File: src/rtl/fifo_wr_arbiter_if.sv
// Handshake bundle between the producers, the write arbiter and the downstream FIFO write port.
// The slave modport is the arbiter's view; master is the producer/FIFO side.
interface fifo_wr_arbiter_if #(
  parameter int WIDTH   = 8,
  parameter int NUM_REQ = 4
);
  localparam int ID_W = $clog2(NUM_REQ);

  logic [NUM_REQ-1:0]       req_valid;
  logic [NUM_REQ*WIDTH-1:0] req_data;
  logic [NUM_REQ-1:0]       req_ready;
  logic                     fifo_full;
  logic                     fifo_wr_en;
  logic [WIDTH-1:0]         fifo_data_in;
  logic                     grant_valid;
  logic [ID_W-1:0]          grant_id;

  modport slave (
    input  req_valid, req_data, fifo_full,
    output req_ready, fifo_wr_en, fifo_data_in, grant_valid, grant_id
  );

  modport master (
    output req_valid, req_data, fifo_full,
    input  req_ready, fifo_wr_en, fifo_data_in, grant_valid, grant_id
  );
endinterface

File: src/rtl/fifo_wr_arbiter.sv
// Round-robin burst arbiter sharing one FIFO write port among NUM_REQ valid/ready producers.
// Define FIFO_ARB_STATS_EN to add the saturating stall_cycles counter output.
//
// state | meaning
// IDLE  | no grant held; round-robin search from last_grant+1
// GRANT | grant_id owns the FIFO write port for up to MAX_BURST beats
module fifo_wr_arbiter #(
  parameter int WIDTH     = 8,
  parameter int NUM_REQ   = 4,
  parameter int MAX_BURST = 4
) (
  input  logic                clk,
  input  logic                rst,
`ifdef FIFO_ARB_STATS_EN
  output logic [15:0]         stall_cycles,
`endif
  fifo_wr_arbiter_if.slave    bus
);
  localparam int ID_W  = $clog2(NUM_REQ);
  localparam int CNT_W = $clog2(MAX_BURST) + 1;

  typedef enum logic {IDLE, GRANT} state_t;

  state_t           state;
  logic             grant_valid_q;
  logic [ID_W-1:0]  grant_id_q;
  logic [ID_W-1:0]  last_grant;
  logic [CNT_W-1:0] beat_cnt;

  logic             pick_found;
  logic [ID_W-1:0]  pick_id;
  logic [ID_W-1:0]  cand;
  logic             cur_valid;
  logic             accept;

  // Scan from farthest to nearest so the nearest candidate after last_grant wins.
  always_comb begin
    pick_found = 1'b0;
    pick_id    = '0;
    cand       = '0;
    for (int k = NUM_REQ; k >= 1; k--) begin
      cand = ID_W'((int'(last_grant) + k) % NUM_REQ);
      if (bus.req_valid[cand]) begin
        pick_found = 1'b1;
        pick_id    = cand;
      end
    end
  end

  assign cur_valid = bus.req_valid[grant_id_q];
  assign accept    = (state == GRANT) && cur_valid && !bus.fifo_full && !rst;

  assign bus.fifo_wr_en   = accept;
  assign bus.fifo_data_in = bus.req_data[grant_id_q*WIDTH +: WIDTH];
  assign bus.grant_valid  = grant_valid_q;
  assign bus.grant_id     = grant_id_q;

  always_comb begin
    bus.req_ready             = '0;
    bus.req_ready[grant_id_q] = accept;
  end

  always_ff @(posedge clk) begin
    if (rst) begin
      state         <= IDLE;
      grant_valid_q <= 1'b0;
      grant_id_q    <= '0;
      last_grant    <= ID_W'(NUM_REQ - 1);
      beat_cnt      <= '0;
    end else begin
      case (state)
        IDLE: begin
          if (pick_found) begin
            state         <= GRANT;
            grant_valid_q <= 1'b1;
            grant_id_q    <= pick_id;
            last_grant    <= pick_id;
            beat_cnt      <= '0;
          end
        end
        GRANT: begin
          // Dropping valid forfeits the grant; a full FIFO just holds it.
          if (!cur_valid) begin
            state         <= IDLE;
            grant_valid_q <= 1'b0;
          end else if (accept) begin
            if (beat_cnt == CNT_W'(MAX_BURST - 1)) begin
              state         <= IDLE;
              grant_valid_q <= 1'b0;
            end else begin
              beat_cnt <= beat_cnt + CNT_W'(1);
            end
          end
        end
        default: begin
          state         <= IDLE;
          grant_valid_q <= 1'b0;
        end
      endcase
    end
  end

`ifdef FIFO_ARB_STATS_EN
  always_ff @(posedge clk) begin
    if (rst) begin
      stall_cycles <= '0;
    end else if ((state == GRANT) && cur_valid && bus.fifo_full && (stall_cycles != 16'hFFFF)) begin
      stall_cycles <= stall_cycles + 16'd1;
    end
  end
`endif
endmodule

File: src/flat_wrapper.sv
// flat-port wrapper written by rule: the top's interface ports become plain ports
module fifo_wr_arbiter_flat 
#(
  parameter int WIDTH     = 8,
  parameter int NUM_REQ   = 4,
  parameter int MAX_BURST = 4
)
  (clk, rst, bus_req_valid, bus_req_data, bus_fifo_full, bus_req_ready, bus_fifo_wr_en, bus_fifo_data_in, bus_grant_valid, bus_grant_id);
  fifo_wr_arbiter_if #(.WIDTH(WIDTH), .NUM_REQ(NUM_REQ)) bus_i ();
  input  logic clk;
  input  logic rst;
  input wire logic [$bits(bus_i.req_valid)-1:0] bus_req_valid;
  input wire logic [$bits(bus_i.req_data)-1:0] bus_req_data;
  input wire logic [$bits(bus_i.fifo_full)-1:0] bus_fifo_full;
  output wire logic [$bits(bus_i.req_ready)-1:0] bus_req_ready;
  output wire logic [$bits(bus_i.fifo_wr_en)-1:0] bus_fifo_wr_en;
  output wire logic [$bits(bus_i.fifo_data_in)-1:0] bus_fifo_data_in;
  output wire logic [$bits(bus_i.grant_valid)-1:0] bus_grant_valid;
  output wire logic [$bits(bus_i.grant_id)-1:0] bus_grant_id;
  assign bus_i.req_valid = bus_req_valid;
  assign bus_i.req_data = bus_req_data;
  assign bus_i.fifo_full = bus_fifo_full;
  assign bus_req_ready = bus_i.req_ready;
  assign bus_fifo_wr_en = bus_i.fifo_wr_en;
  assign bus_fifo_data_in = bus_i.fifo_data_in;
  assign bus_grant_valid = bus_i.grant_valid;
  assign bus_grant_id = bus_i.grant_id;
  fifo_wr_arbiter #(.WIDTH(WIDTH), .NUM_REQ(NUM_REQ), .MAX_BURST(MAX_BURST)) u_core (.clk(clk), .rst(rst), .bus(bus_i));
endmodule
File: config.mk
export PLATFORM = asap7
export DESIGN_NAME = fifo_wr_arbiter_flat
export DESIGN_NICKNAME = d
export VERILOG_FILES = /design/src/rtl/fifo_wr_arbiter_if.sv /design/src/rtl/fifo_wr_arbiter.sv /design/src/flat_wrapper.sv
export SDC_FILE = /design/constraint.sdc
export NUM_CORES = 1
export LEC_CHECK = 0
export BUFFER_PORTS_ARGS = -buffer_cell BUFx2_ASAP7_75t_R
export CORE_MARGIN = 1.5
export CORE_UTILIZATION = 40
export CORNER = WC
export CTS_CLUSTER_DIAMETER = 8
export CTS_CLUSTER_SIZE = 16
export DETAILED_ROUTE_END_ITERATION = 10
export PLACE_DENSITY_LB_ADDON = 0.25
export SYNTH_ARGS = -nofsm -noshare
export SYNTH_HDL_FRONTEND = slang
export SYNTH_SLANG_ARGS = --single-unit
File: constraint.sdc
# times in ps, capacitances in fF
create_clock -name clk -period 940 [get_ports clk]
set_clock_uncertainty 15 [all_clocks]
set_input_delay 188 -clock clk [delete_from_list [all_inputs] [get_ports clk]]
set_output_delay 188 -clock clk [all_outputs]
set_load 2 [all_outputs]
==> impl_metrics.json, run 1 <==
{
  "status": "completed",
  "path_class": "flip-flop to output port",
  "die_x_um": 9.04,
  "clkTransAtPathRegs_ps": 31,
  "die_h_um": 9.04,
  "max_slew.worst_pin.slew_ps": 207,
  "max_freq_mhz": 1450,
  "finalHoldViolations": 0,
  "slew_violations": 0,
  "power.density_nw_per_um2": 1950,
  "drt-initial-drc-count": 31,
  "drive_above_1_share_pct": 58.4,
  "leakage_nw": 211,
  "synth_nets": 169,
  "cts_buffers": 3,
  "power.share.clock_pct": 18.2,
  "post_cts_resized": 0,
  "r2r_end": "u_core.bus.grant_valid",
  "setup_violations": 0,
  "grt_pass1_vias": 1370,
  "synth_warnings": 1,
  "grt_pass1_wl_um": 581,
  "place_ws_ps": 320,
  "ys_seq_area_share_pct": 18.0,
  "boundaryPins": 55,
  "drc": 0,
  "layout_setup_ws_ps": 251,
  "postCtsSetupRepairBufs": 0,
  "min_path_cells": 2,
  "place_hpwl_um": 310,
  "holdPathEnd": "u_core.beat_cnt[2]",
  "wl_m3_um": 175,
  "synth.ff_latch_count": 9,
  "cts_hold_buf": 0,
  "antennaDiodeCount": 0,
  "initial_core_util_pct": 42.9,
  "num_vias": 1358,
  "clock_sinks": 9,
  "wirelength_um": 368,
  "die-area_um2": 81.7,
  "track_usage_pct": 5.60,
  "share_seq_of_total_power_pct": 32.2,
  "period_minus_slack_ps": 689,
  "wl_m2_um": 121,
  "cp-end-kind": "output port",
  "wl_per_cell_um": 1.67,
  "p_int_uw": 23.7,
  "syn_area_um2": 14.6,
  "r2r-start": "u_core.bus.grant_id[1]",
  "r2r_cells": 4,
  "syn_inst": 130,
  "rsz0062_at_grt": "no",
  "wl_m4_um": 31,
  "synthFlopType": "DFFHQNx1",
  "core_um2": 34.0,
  "drt_first_pass_iters": 4,
  "tns_ps": 0,
  "grt_max_degree": 24,
  "synth.avg_cell_area_um2": 0.112,
  "clockRootBuffer": "BUFx2",
  "async_flop_share_pct": 0,
  "numPortBuffers": 54,
  "clkLatencyLatePin_ps": 58,
  "via_per_inst": 6.17,
  "fill_cells": 217,
  "pwr-share-comb_pct": 49.7,
  "crit_fanout": 23,
  "cts_tree": "done",
  "yosysUniqueCellTypes": 33,
  "cp.required_ps": 737,
  "p_sw_uw": 13.0,
  "min_period_over_period_pct": 73.3,
  "gp_congestion": 0.476,
  "worstHoldStart": "u_core.beat_cnt[2]",
  "syn2layout_area_growth_pct": 29.6,
  "p_sw_share_pct": 35.3,
  "critPathArrivalTime_ps": 486,
  "cts_buffer_depth": 2,
  "htree_levels": 1,
  "nets": 218,
  "gr-total-overflow": 0,
  "relSlewSlack_pct": 35.5,
  "start_kind": "flip-flop",
  "rows": 21,
  "max-vdd-ir-drop_v": 0.000486,
  "drv_cap": 0,
  "holdCritPathClass": "flip-flop to flip-flop",
  "drtAntennaViolNets": 0,
  "maxUsedRoutingLayer": "M5",
  "reg2reg_slack_ps": 461
}
power by group through the flow:
stage / Combinational (mW) / Sequential, mW / Clock (mW)
6_report: 0.0184 / 0.0119 / 0.00671
5_1_grt: 0.0193 / 0.0120 / 0.00694
4_1_cts: 0.0185 / 0.0119 / 0.00666
3_5_place_dp: 0.0185 / 0.0122 / 0
3_3_place_gp: 0.0182 / 0.0122 / 0
2_1_floorplan: 0.0154 / 0.0111 / 0
synthesized netlist by cell type, types with 2 or more instances:
cell type	number	area [µm²]
AO221x1	2	0.292
AND4x1	3	0.306
AO32x1	2	0.233
NAND2x1	5	0.437
BUFx6f	2	0.292
AO21x1	18	1.57
NOR2x1	4	0.350
INVx1	10	0.437
DFFHQNx1	9	2.62
AOI21x1	3	0.350
BUFx3	2	0.175
OR4x1	3	0.306
AND2x2	20	1.75
AND3x1	3	0.262
OA21x2	8	0.816
OR2x2	9	0.787
OR3x1	2	0.175
AND5x1	3	0.350
AOI211x1	3	0.525
OR5x1	2	0.233
BUFx2	4	0.292
AO211x2	2	0.467
metrics by stage:
stage / utilization [%] / area [µm²] / std cells / total power [mW] / hold slack [ps]
floorplan: - / 14.6 / 130 / 0.0265 / 86.6
global placement: 54.8 / 18.6 / 216 / 0.0304 / 92.9
detailed placement: 54.8 / 18.6 / 216 / 0.0307 / 92.1
CTS: 55.6 / 18.9 / 220 / 0.0371 / 93.0
global route: 55.6 / 18.9 / 220 / 0.0383 / 100
finish: 55.6 / 18.9 / 220 / 0.0370 / 93.2
routing by layer:
| metal | global-route usage (%) | vias to the layer above |
|---|---|---|
| M6 | 0 | 0 |
| M3 | 11.4 | 86 |
| M1 | - | 554 |
| M2 | 10.1 | 680 |
| M7 | 0 | - |
| M4 | 1.71 | 38 |
| M5 | 4.24 | 0 |
cell type report:
type	instances	area, µm²	share of cell area [%]
Tap cell	42	1.22	6.48
Multi-Input combinational cell	99	10.3	54.3
Sequential cell	9	2.62	13.9
Inverter	12	0.569	3.01
Clock buffer	4	0.292	1.54
Timing Repair Buffer	54	3.94	20.8
cell families (layout without fill, tap and decap cells):
| logic type | count (synthesis) | after routing | synth area share [%] |
|---|---|---|---|
| buffers and inverters | 22 | 70 | 11.7 |
| xor gates and xnor gates | 1 | 1 | 1.10 |
| DFF | 9 | 9 | 18.0 |
| and+or+nand+nor | 56 | 56 | 36.4 |
| AOI/OAI and AO/OA | 42 | 42 | 32.9 |
sequential cells by signal, indices dropped and copies added (netlist names):
| signal | count |
|---|---|
| u_core.last_grant | 2 |
| u_core.bus.grant_valid | 1 |
| u_core.beat_cnt | 3 |
| u_core.bus.grant_id | 2 |
| u_core.state | 1 |
worst max-delay path by stage:
stage                                start             endpoint  slack [ps]  cells after the start
global route        u_core.bus.grant_id[1]  bus_fifo_data_in[5]         226                      5
finish              u_core.bus.grant_id[1]  bus_fifo_data_in[2]         251                      5
floorplan                              rst       bus_fifo_wr_en         403                      4
detailed placement  u_core.bus.grant_id[1]  bus_fifo_data_in[5]         320                      5
CTS                 u_core.bus.grant_id[1]  bus_fifo_data_in[5]         251                      5
global placement    u_core.bus.grant_id[1]  bus_fifo_data_in[0]         331                      5
cell usage in the layout, fill, tap and decap left out:
master	Yosys	layout
DFFHQNx1	9	9
AO21x1	18	18
INVx1	10	10
AND5x1	3	3
AND3x4	1	1
OAI21x1	1	1
AND4x1	3	3
NAND2x2	1	1
AOI21x1	3	3
XOR2x2	1	1
AO32x1	2	2
AND3x1	3	3
AOI211x1	3	3
OA21x2	8	8
INVx2	1	1
OR3x1	2	2
NOR2x1	4	4
AO211x2	2	2
AND2x2	20	20
INVx3	1	1
OR5x1	2	2
NAND2x1	5	5
BUFx2	4	58
AOI221x1	1	1
AO221x1	2	2
OR4x1	3	3
AO21x2	1	1
OA211x2	1	1
OR2x2	9	9
critical path, stage by stage, from the launching register on:
cell and delay [ps]:
DFFHQNx1 165, INVx2 105, AO21x1 55, OR2x2 35, OA21x2 27, BUFx2 34
(Power assumes the default switching activity.)
==> run 2, diff against run 1 <==
Clock period 940 ps to 590 ps, I/O delays scaled along.
==> run 2 against run 1 <==
Critical endpoint is now bus_fifo_data_in[4]. Utilization grew 0.82 points. Critical path depth grew 1. Clock-buffer cell count is the same. Highest routed layer unchanged. Critical path type unchanged. Non-clock buffer count grew 2. Cell count grew 0.91%. Sequential share of layout area shrank 0.20 points.
==> impl_metrics.json, run 2 (synthesis gave the netlist of run 1 again) <==
{
  "slew_violations": 0,
  "tns_ps": 0,
  "fin_util_pct": 56.5,
  "boundaryPins": 55,
  "die_x_um": 9.04,
  "htree_levels": 1,
  "num_vias": 1373,
  "nets": 220,
  "clkTransAtPathRegs_ps": 30,
  "cp-end-kind": "output port",
  "max-vdd-ir-drop_v": 0.00120,
  "fill_cells": 216,
  "layout_setup_ws_ps": 58.7,
  "leakage_nw": 217,
  "gr-total-overflow": 0,
  "r2r-start": "u_core.bus.grant_id[1]",
  "core_um2": 34.0,
  "relSlewSlack_pct": 60.3,
  "r2r_cells": 5,
  "cts_buffers": 3,
  "clkLatencyLatePin_ps": 59,
  "crit_start": "u_core.bus.grant_id[1]",
  "rsz0062_at_grt": "no",
  "syn2layout_area_growth_pct": 31.5,
  "clock_sinks": 9,
  "grt_pass1_vias": 1349,
  "drc": 0,
  "wl_per_cell_um": 1.70,
  "max_slew.worst_pin.slew_ps": 127,
  "crit_fanout": 20,
  "finalHoldViolations": 0,
  "initial_core_util_pct": 42.9,
  "path_class": "flip-flop to output port",
  "holdCritPathClass": "input port to flip-flop",
  "placed_cells": 218,
  "drive_above_1_share_pct": 58.9,
  "period_minus_slack_ps": 531,
  "mostFrequentLayoutCells": "BUFx2 (59), AND2x2 (20), AO21x1 (18)",
  "largest_reg_flops": 3,
  "gp_congestion": 0.473,
  "drtAntennaViolNets": 0,
  "drt-initial-drc-count": 51,
  "critPathArrivalTime_ps": 398,
  "antennaDiodeCount": 0,
  "grt_max_degree": 24,
  "wl_m4_um": 31,
  "wl_m3_um": 182,
  "holdPathEnd": "u_core.bus.grant_id[1]",
  "via_per_inst": 6.18,
  "setup_violations": 0,
  "start_kind": "flip-flop",
  "cts_buffer_depth": 2,
  "die-area_um2": 81.7,
  "power.density_nw_per_um2": 3290,
  "wirelength_um": 377,
  "min_path_cells": 2,
  "cp.required_ps": 457,
  "worstHoldStart": "rst",
  "final_common_cell": "BUFx2",
  "multi_input_area_um2": 10.3,
  "seqCellArea_um2": 2.62,
  "die_h_um": 9.04,
  "min_period_over_period_pct": 90.1,
  "place_hpwl_um": 318,
  "place_ws_ps": 126,
  "numPortBuffers": 54,
  "drt_first_pass_iters": 3,
  "clockRootBuffer": "BUFx2",
  "postCtsSetupRepairBufs": 0,
  "top_register": "u_core.beat_cnt",
  "rows": 21,
  "post_cts_resized": 0,
  "track_usage_pct": 5.83,
  "wl_m2_um": 130,
  "fin_cells": 222,
  "drv_cap": 0,
  "cts_tree": "done",
  "max_freq_mhz": 1880,
  "grt_pass1_wl_um": 611,
  "reg2reg_slack_ps": 200,
  "status": "completed",
  "r2r_end": "u_core.beat_cnt[2]",
  "cts_hold_buf": 0
}
[run 2: metal layers]
| metal | global-route usage, % | vias up | part of all wire (%) |
|---|---|---|---|
| M7 | 0 | - | 0 |
| M6 | 0 | 0 | 0 |
| M5 | 2.90 | 0 | 8.5 |
| M4 | 2.07 | 39 | 8.2 |
| M3 | 12.5 | 101 | 48 |
| M2 | 10.9 | 675 | 34 |
| M1 | - | 558 | - |
[run 2: worst max-delay path by stage]
stage / endpoint / slack, ps / cells past startpoint
after floorplan: bus_fifo_data_in[0] / 166 / 5
after global placement: bus_fifo_data_in[7] / 131 / 6
after detailed placement: bus_fifo_data_in[3] / 126 / 6
after CTS: bus_fifo_data_in[3] / 56 / 6
after global routing: bus_fifo_data_in[4] / 44 / 6
final: bus_fifo_data_in[4] / 59 / 6
[run 2: metrics by stage]
| step | area [µm²] | hold slack [ps] | total power [mW] |
|---|---|---|---|
| 2_1_floorplan | 14.6 | 86.6 | 0.0422 |
| 4_1_cts | 19.2 | 79.1 | 0.0637 |
| 6_report | 19.2 | 79.2 | 0.0632 |
| 3_3_place_gp | 18.8 | 93.0 | 0.0486 |
| 3_5_place_dp | 18.8 | 91.8 | 0.0492 |
| 5_1_grt | 19.2 | 79.2 | 0.0656 |
[run 2: area by class of cell]
| class | instances | share of cell area (%) |
|---|---|---|
| flip-flops and latches | 9 | 13.7 |
| clock buffers | 4 | 2.20 |
| repair buffers | 56 | 21.3 |
| inverters | 12 | 2.96 |
| multi-input cells | 99 | 53.5 |
| well taps | 42 | 6.38 |
[run 2: critical path, stage by stage (launching register included)]
cell and delay, ps:
DFFHQNx1 94, BUFx2 67, AND2x2 48, AO21x1 33
OR2x2 35, OA21x2 25, BUFx2 33
[run 2: where the power goes]
part	internal (mW)	leakage [nW]	switching (mW)
combinational	0.0166	184	0.0137
sequential	0.0160	25.8	0.00193
clock	0.00957	7.07	0.00525
==> run 3, diff against run 2 <==
Settings changed: ABC_AREA from default to 1.
==> run 3 against run 2 <==
Cell area is 3.5% higher. Combinational power grew 120%. Die area up 0.60%. Routed wire length is 0.27% higher. Flip-flop and latch count unchanged. First-iteration DRC count decreased by 69%. Worst hold slack got worse by 2.8 ps. Global-route usage down 0.14 points. Cell count is 3.6% higher. Sequential power rose by 28%. Non-clock buffer count is 1 lower. Area after synthesis rose by 0.90%. Critical endpoint is now bus_req_ready[0]. Largest power group unchanged.
==> impl_metrics.json, run 3 <==
{
  "gr-total-overflow": 0,
  "synth_top_area_share_pct": 17.8,
  "core_um2": 35.9,
  "r2r-start": "u_core.last_grant[0]",
  "max-vdd-ir-drop_v": 0.000973,
  "period_minus_slack_ps": 532,
  "die_h_um": 9.07,
  "initial_core_util_pct": 41.0,
  "die_x_um": 9.07,
  "relSlewSlack_pct": 63.1,
  "drv_cap": 0,
  "nets": 226,
  "cts_buffer_depth": 2,
  "cp-end-kind": "output port",
  "cts_hold_buf": 0,
  "syn_area_um2": 14.7,
  "holdCritPathClass": "input port to flip-flop",
  "slew_violations": 0,
  "worst_path_largest_cell_delay_ps": 127,
  "async_flop_share_pct": 0,
  "largest_reg_flops": 3,
  "clkLatencyLatePin_ps": 57,
  "postCtsSetupRepairBufs": 0,
  "synth_top_cell_by_area": "DFFHQNx1",
  "numPortBuffers": 54,
  "wl_per_cell_um": 1.64,
  "grt_pass1_wl_um": 597,
  "htree_levels": 1,
  "grt_max_degree": 12,
  "crit_chain": "AND2x2 > AOI22x1 > AOI21x1 > AND3x1 > BUFx2",
  "syn_inst": 131,
  "min_period_over_period_pct": 90.2,
  "synth.ff_latch_count": 9,
  "share_seq_of_total_power_pct": 22.7,
  "p_sw_uw": 46.3,
  "yosysUniqueCellTypes": 25,
  "synth_most_common_cell": "NAND2x1",
  "clkTransAtPathRegs_ps": 28,
  "ys_seq_area_share_pct": 17.8,
  "max_slew.worst_pin.slew_ps": 118,
  "worstHoldStart": "rst",
  "drt_first_pass_iters": 4,
  "p_sw_share_pct": 45.7,
  "cts_tree": "done",
  "crit_fanout": 11,
  "track_usage_pct": 5.69,
  "drc": 0,
  "crit_buf_inv": 1,
  "start_kind": "flip-flop",
  "critPathArrivalTime_ps": 399,
  "gp_congestion": 0.526,
  "leakage_nw": 215,
  "finalHoldViolations": 0,
  "antennaDiodeCount": 0,
  "grt_pass1_vias": 1425,
  "drt-initial-drc-count": 16,
  "synth_warnings": 1,
  "rows": 22,
  "status": "completed",
  "rsz0062_at_grt": "no",
  "crit_family": "flip-flops",
  "tns_ps": 0,
  "fill_cells": 216,
  "synth.avg_cell_area_um2": 0.112,
  "cp.required_ps": 457,
  "post_cts_resized": 0,
  "pwr-share-comb_pct": 67.1,
  "place_hpwl_um": 332,
  "setup_violations": 0,
  "synth_nets": 170,
  "syn2layout_area_growth_pct": 34.8,
  "yosys-top-cells-count": "NAND2x1 (18), INVx1 (16), NOR2x1 (13)",
  "cts_buffers": 3,
  "max_freq_mhz": 1880,
  "synthFlopType": "DFFHQNx1",
  "boundaryPins": 55,
  "power.share.clock_pct": 10.2,
  "wirelength_um": 378,
  "drtAntennaViolNets": 0,
  "num_vias": 1399,
  "top_register": "u_core.beat_cnt",
  "totalPowerFinal_uw": 101,
  "clock_sinks": 9,
  "die-area_um2": 82.2,
  "power.density_nw_per_um2": 5100,
  "p_int_uw": 54.8,
  "synth.area.top_cells": "DFFHQNx1 (18%), NAND2x1 (11%), AO221x1 (7.9%)",
  "path_class": "flip-flop to output port",
  "final_common_cell": "BUFx2",
  "mostFrequentLayoutCells": "BUFx2 (59), NAND2x1 (18), INVx1 (16)",
  "clockRootBuffer": "BUFx2",
  "cp_slowest_cell": "DFFHQNx1",
  "via_per_inst": 6.08,
  "drive_above_1_share_pct": 45.7,
  "crit_start": "u_core.bus.grant_id[1]"
}
run 3: worst register-to-register path, stage by stage (launching register included):
cell and delay [ps]:
DFFHQNx1 119, BUFx2 64, AND2x2 43, NOR2x1 30
NAND2x1 36, OAI21x1 26, NOR2x1 21, OAI21x1 23
AOI21x1 21
run 3: kinds of logic after synthesis:
logic type | count (synthesis) | synth area share [%]
simple gates | 49 | 31.6
compound gates | 48 | 38.9
buf+inv | 23 | 9.50
flops | 9 | 17.8
xor+xnor | 2 | 2.18
run 3: path summary, 6_finish.rpt:
kind / end / slack (ps) / depth (start not counted)
setup reg to reg: u_core.bus.grant_id[0] / 173 / 8
setup / recovery: bus_req_ready[0] / 58 / 5
hold / removal: u_core.bus.grant_id[1] / 76 / 2
hold reg to reg: u_core.bus.grant_valid / 79 / 3
run 3: metrics by stage:
stage	hold slack (ps)	cells	worst slack (ps)	util (%)	cell area, µm²
5_1_grt	75.1	230	39.0	55.3	19.9
6_report	76.4	230	57.7	55.3	19.9
4_1_cts	76.0	230	54.1	55.3	19.9
3_5_place_dp	79.9	226	122	54.5	19.6
3_3_place_gp	78.1	226	127	54.5	19.6
2_1_floorplan	85.1	131	147	-	14.7
run 3: final cells by class:
class                   instances  area, µm²  share of cell area [%]
clock buffers                   4      0.292                    1.47
repair buffers                 55       4.01                    20.2
flip-flops and latches          9       2.62                    13.2
inverters                      19      0.948                    4.77
multi-input cells              99       10.7                    53.9
well taps                      44       1.28                    6.46
run 3: power groups by stage:
stage	combinational, mW	sequential [mW]	clock, mW
finish	0.0680	0.0230	0.0103
global route	0.0719	0.0234	0.0109
CTS	0.0689	0.0230	0.0104
detailed placement	0.0686	0.0235	0
global placement	0.0678	0.0234	0
floorplan	0.0557	0.0227	0
run 3: layer usage:
metal  up-vias  wire (µm)  track usage, %
M4          41         29            1.34
M2         711        115            10.5
M5           0         54            4.43
M3          88        177            11.5
M1         559          -               -
M6           0          0               0
M7           -          0               0
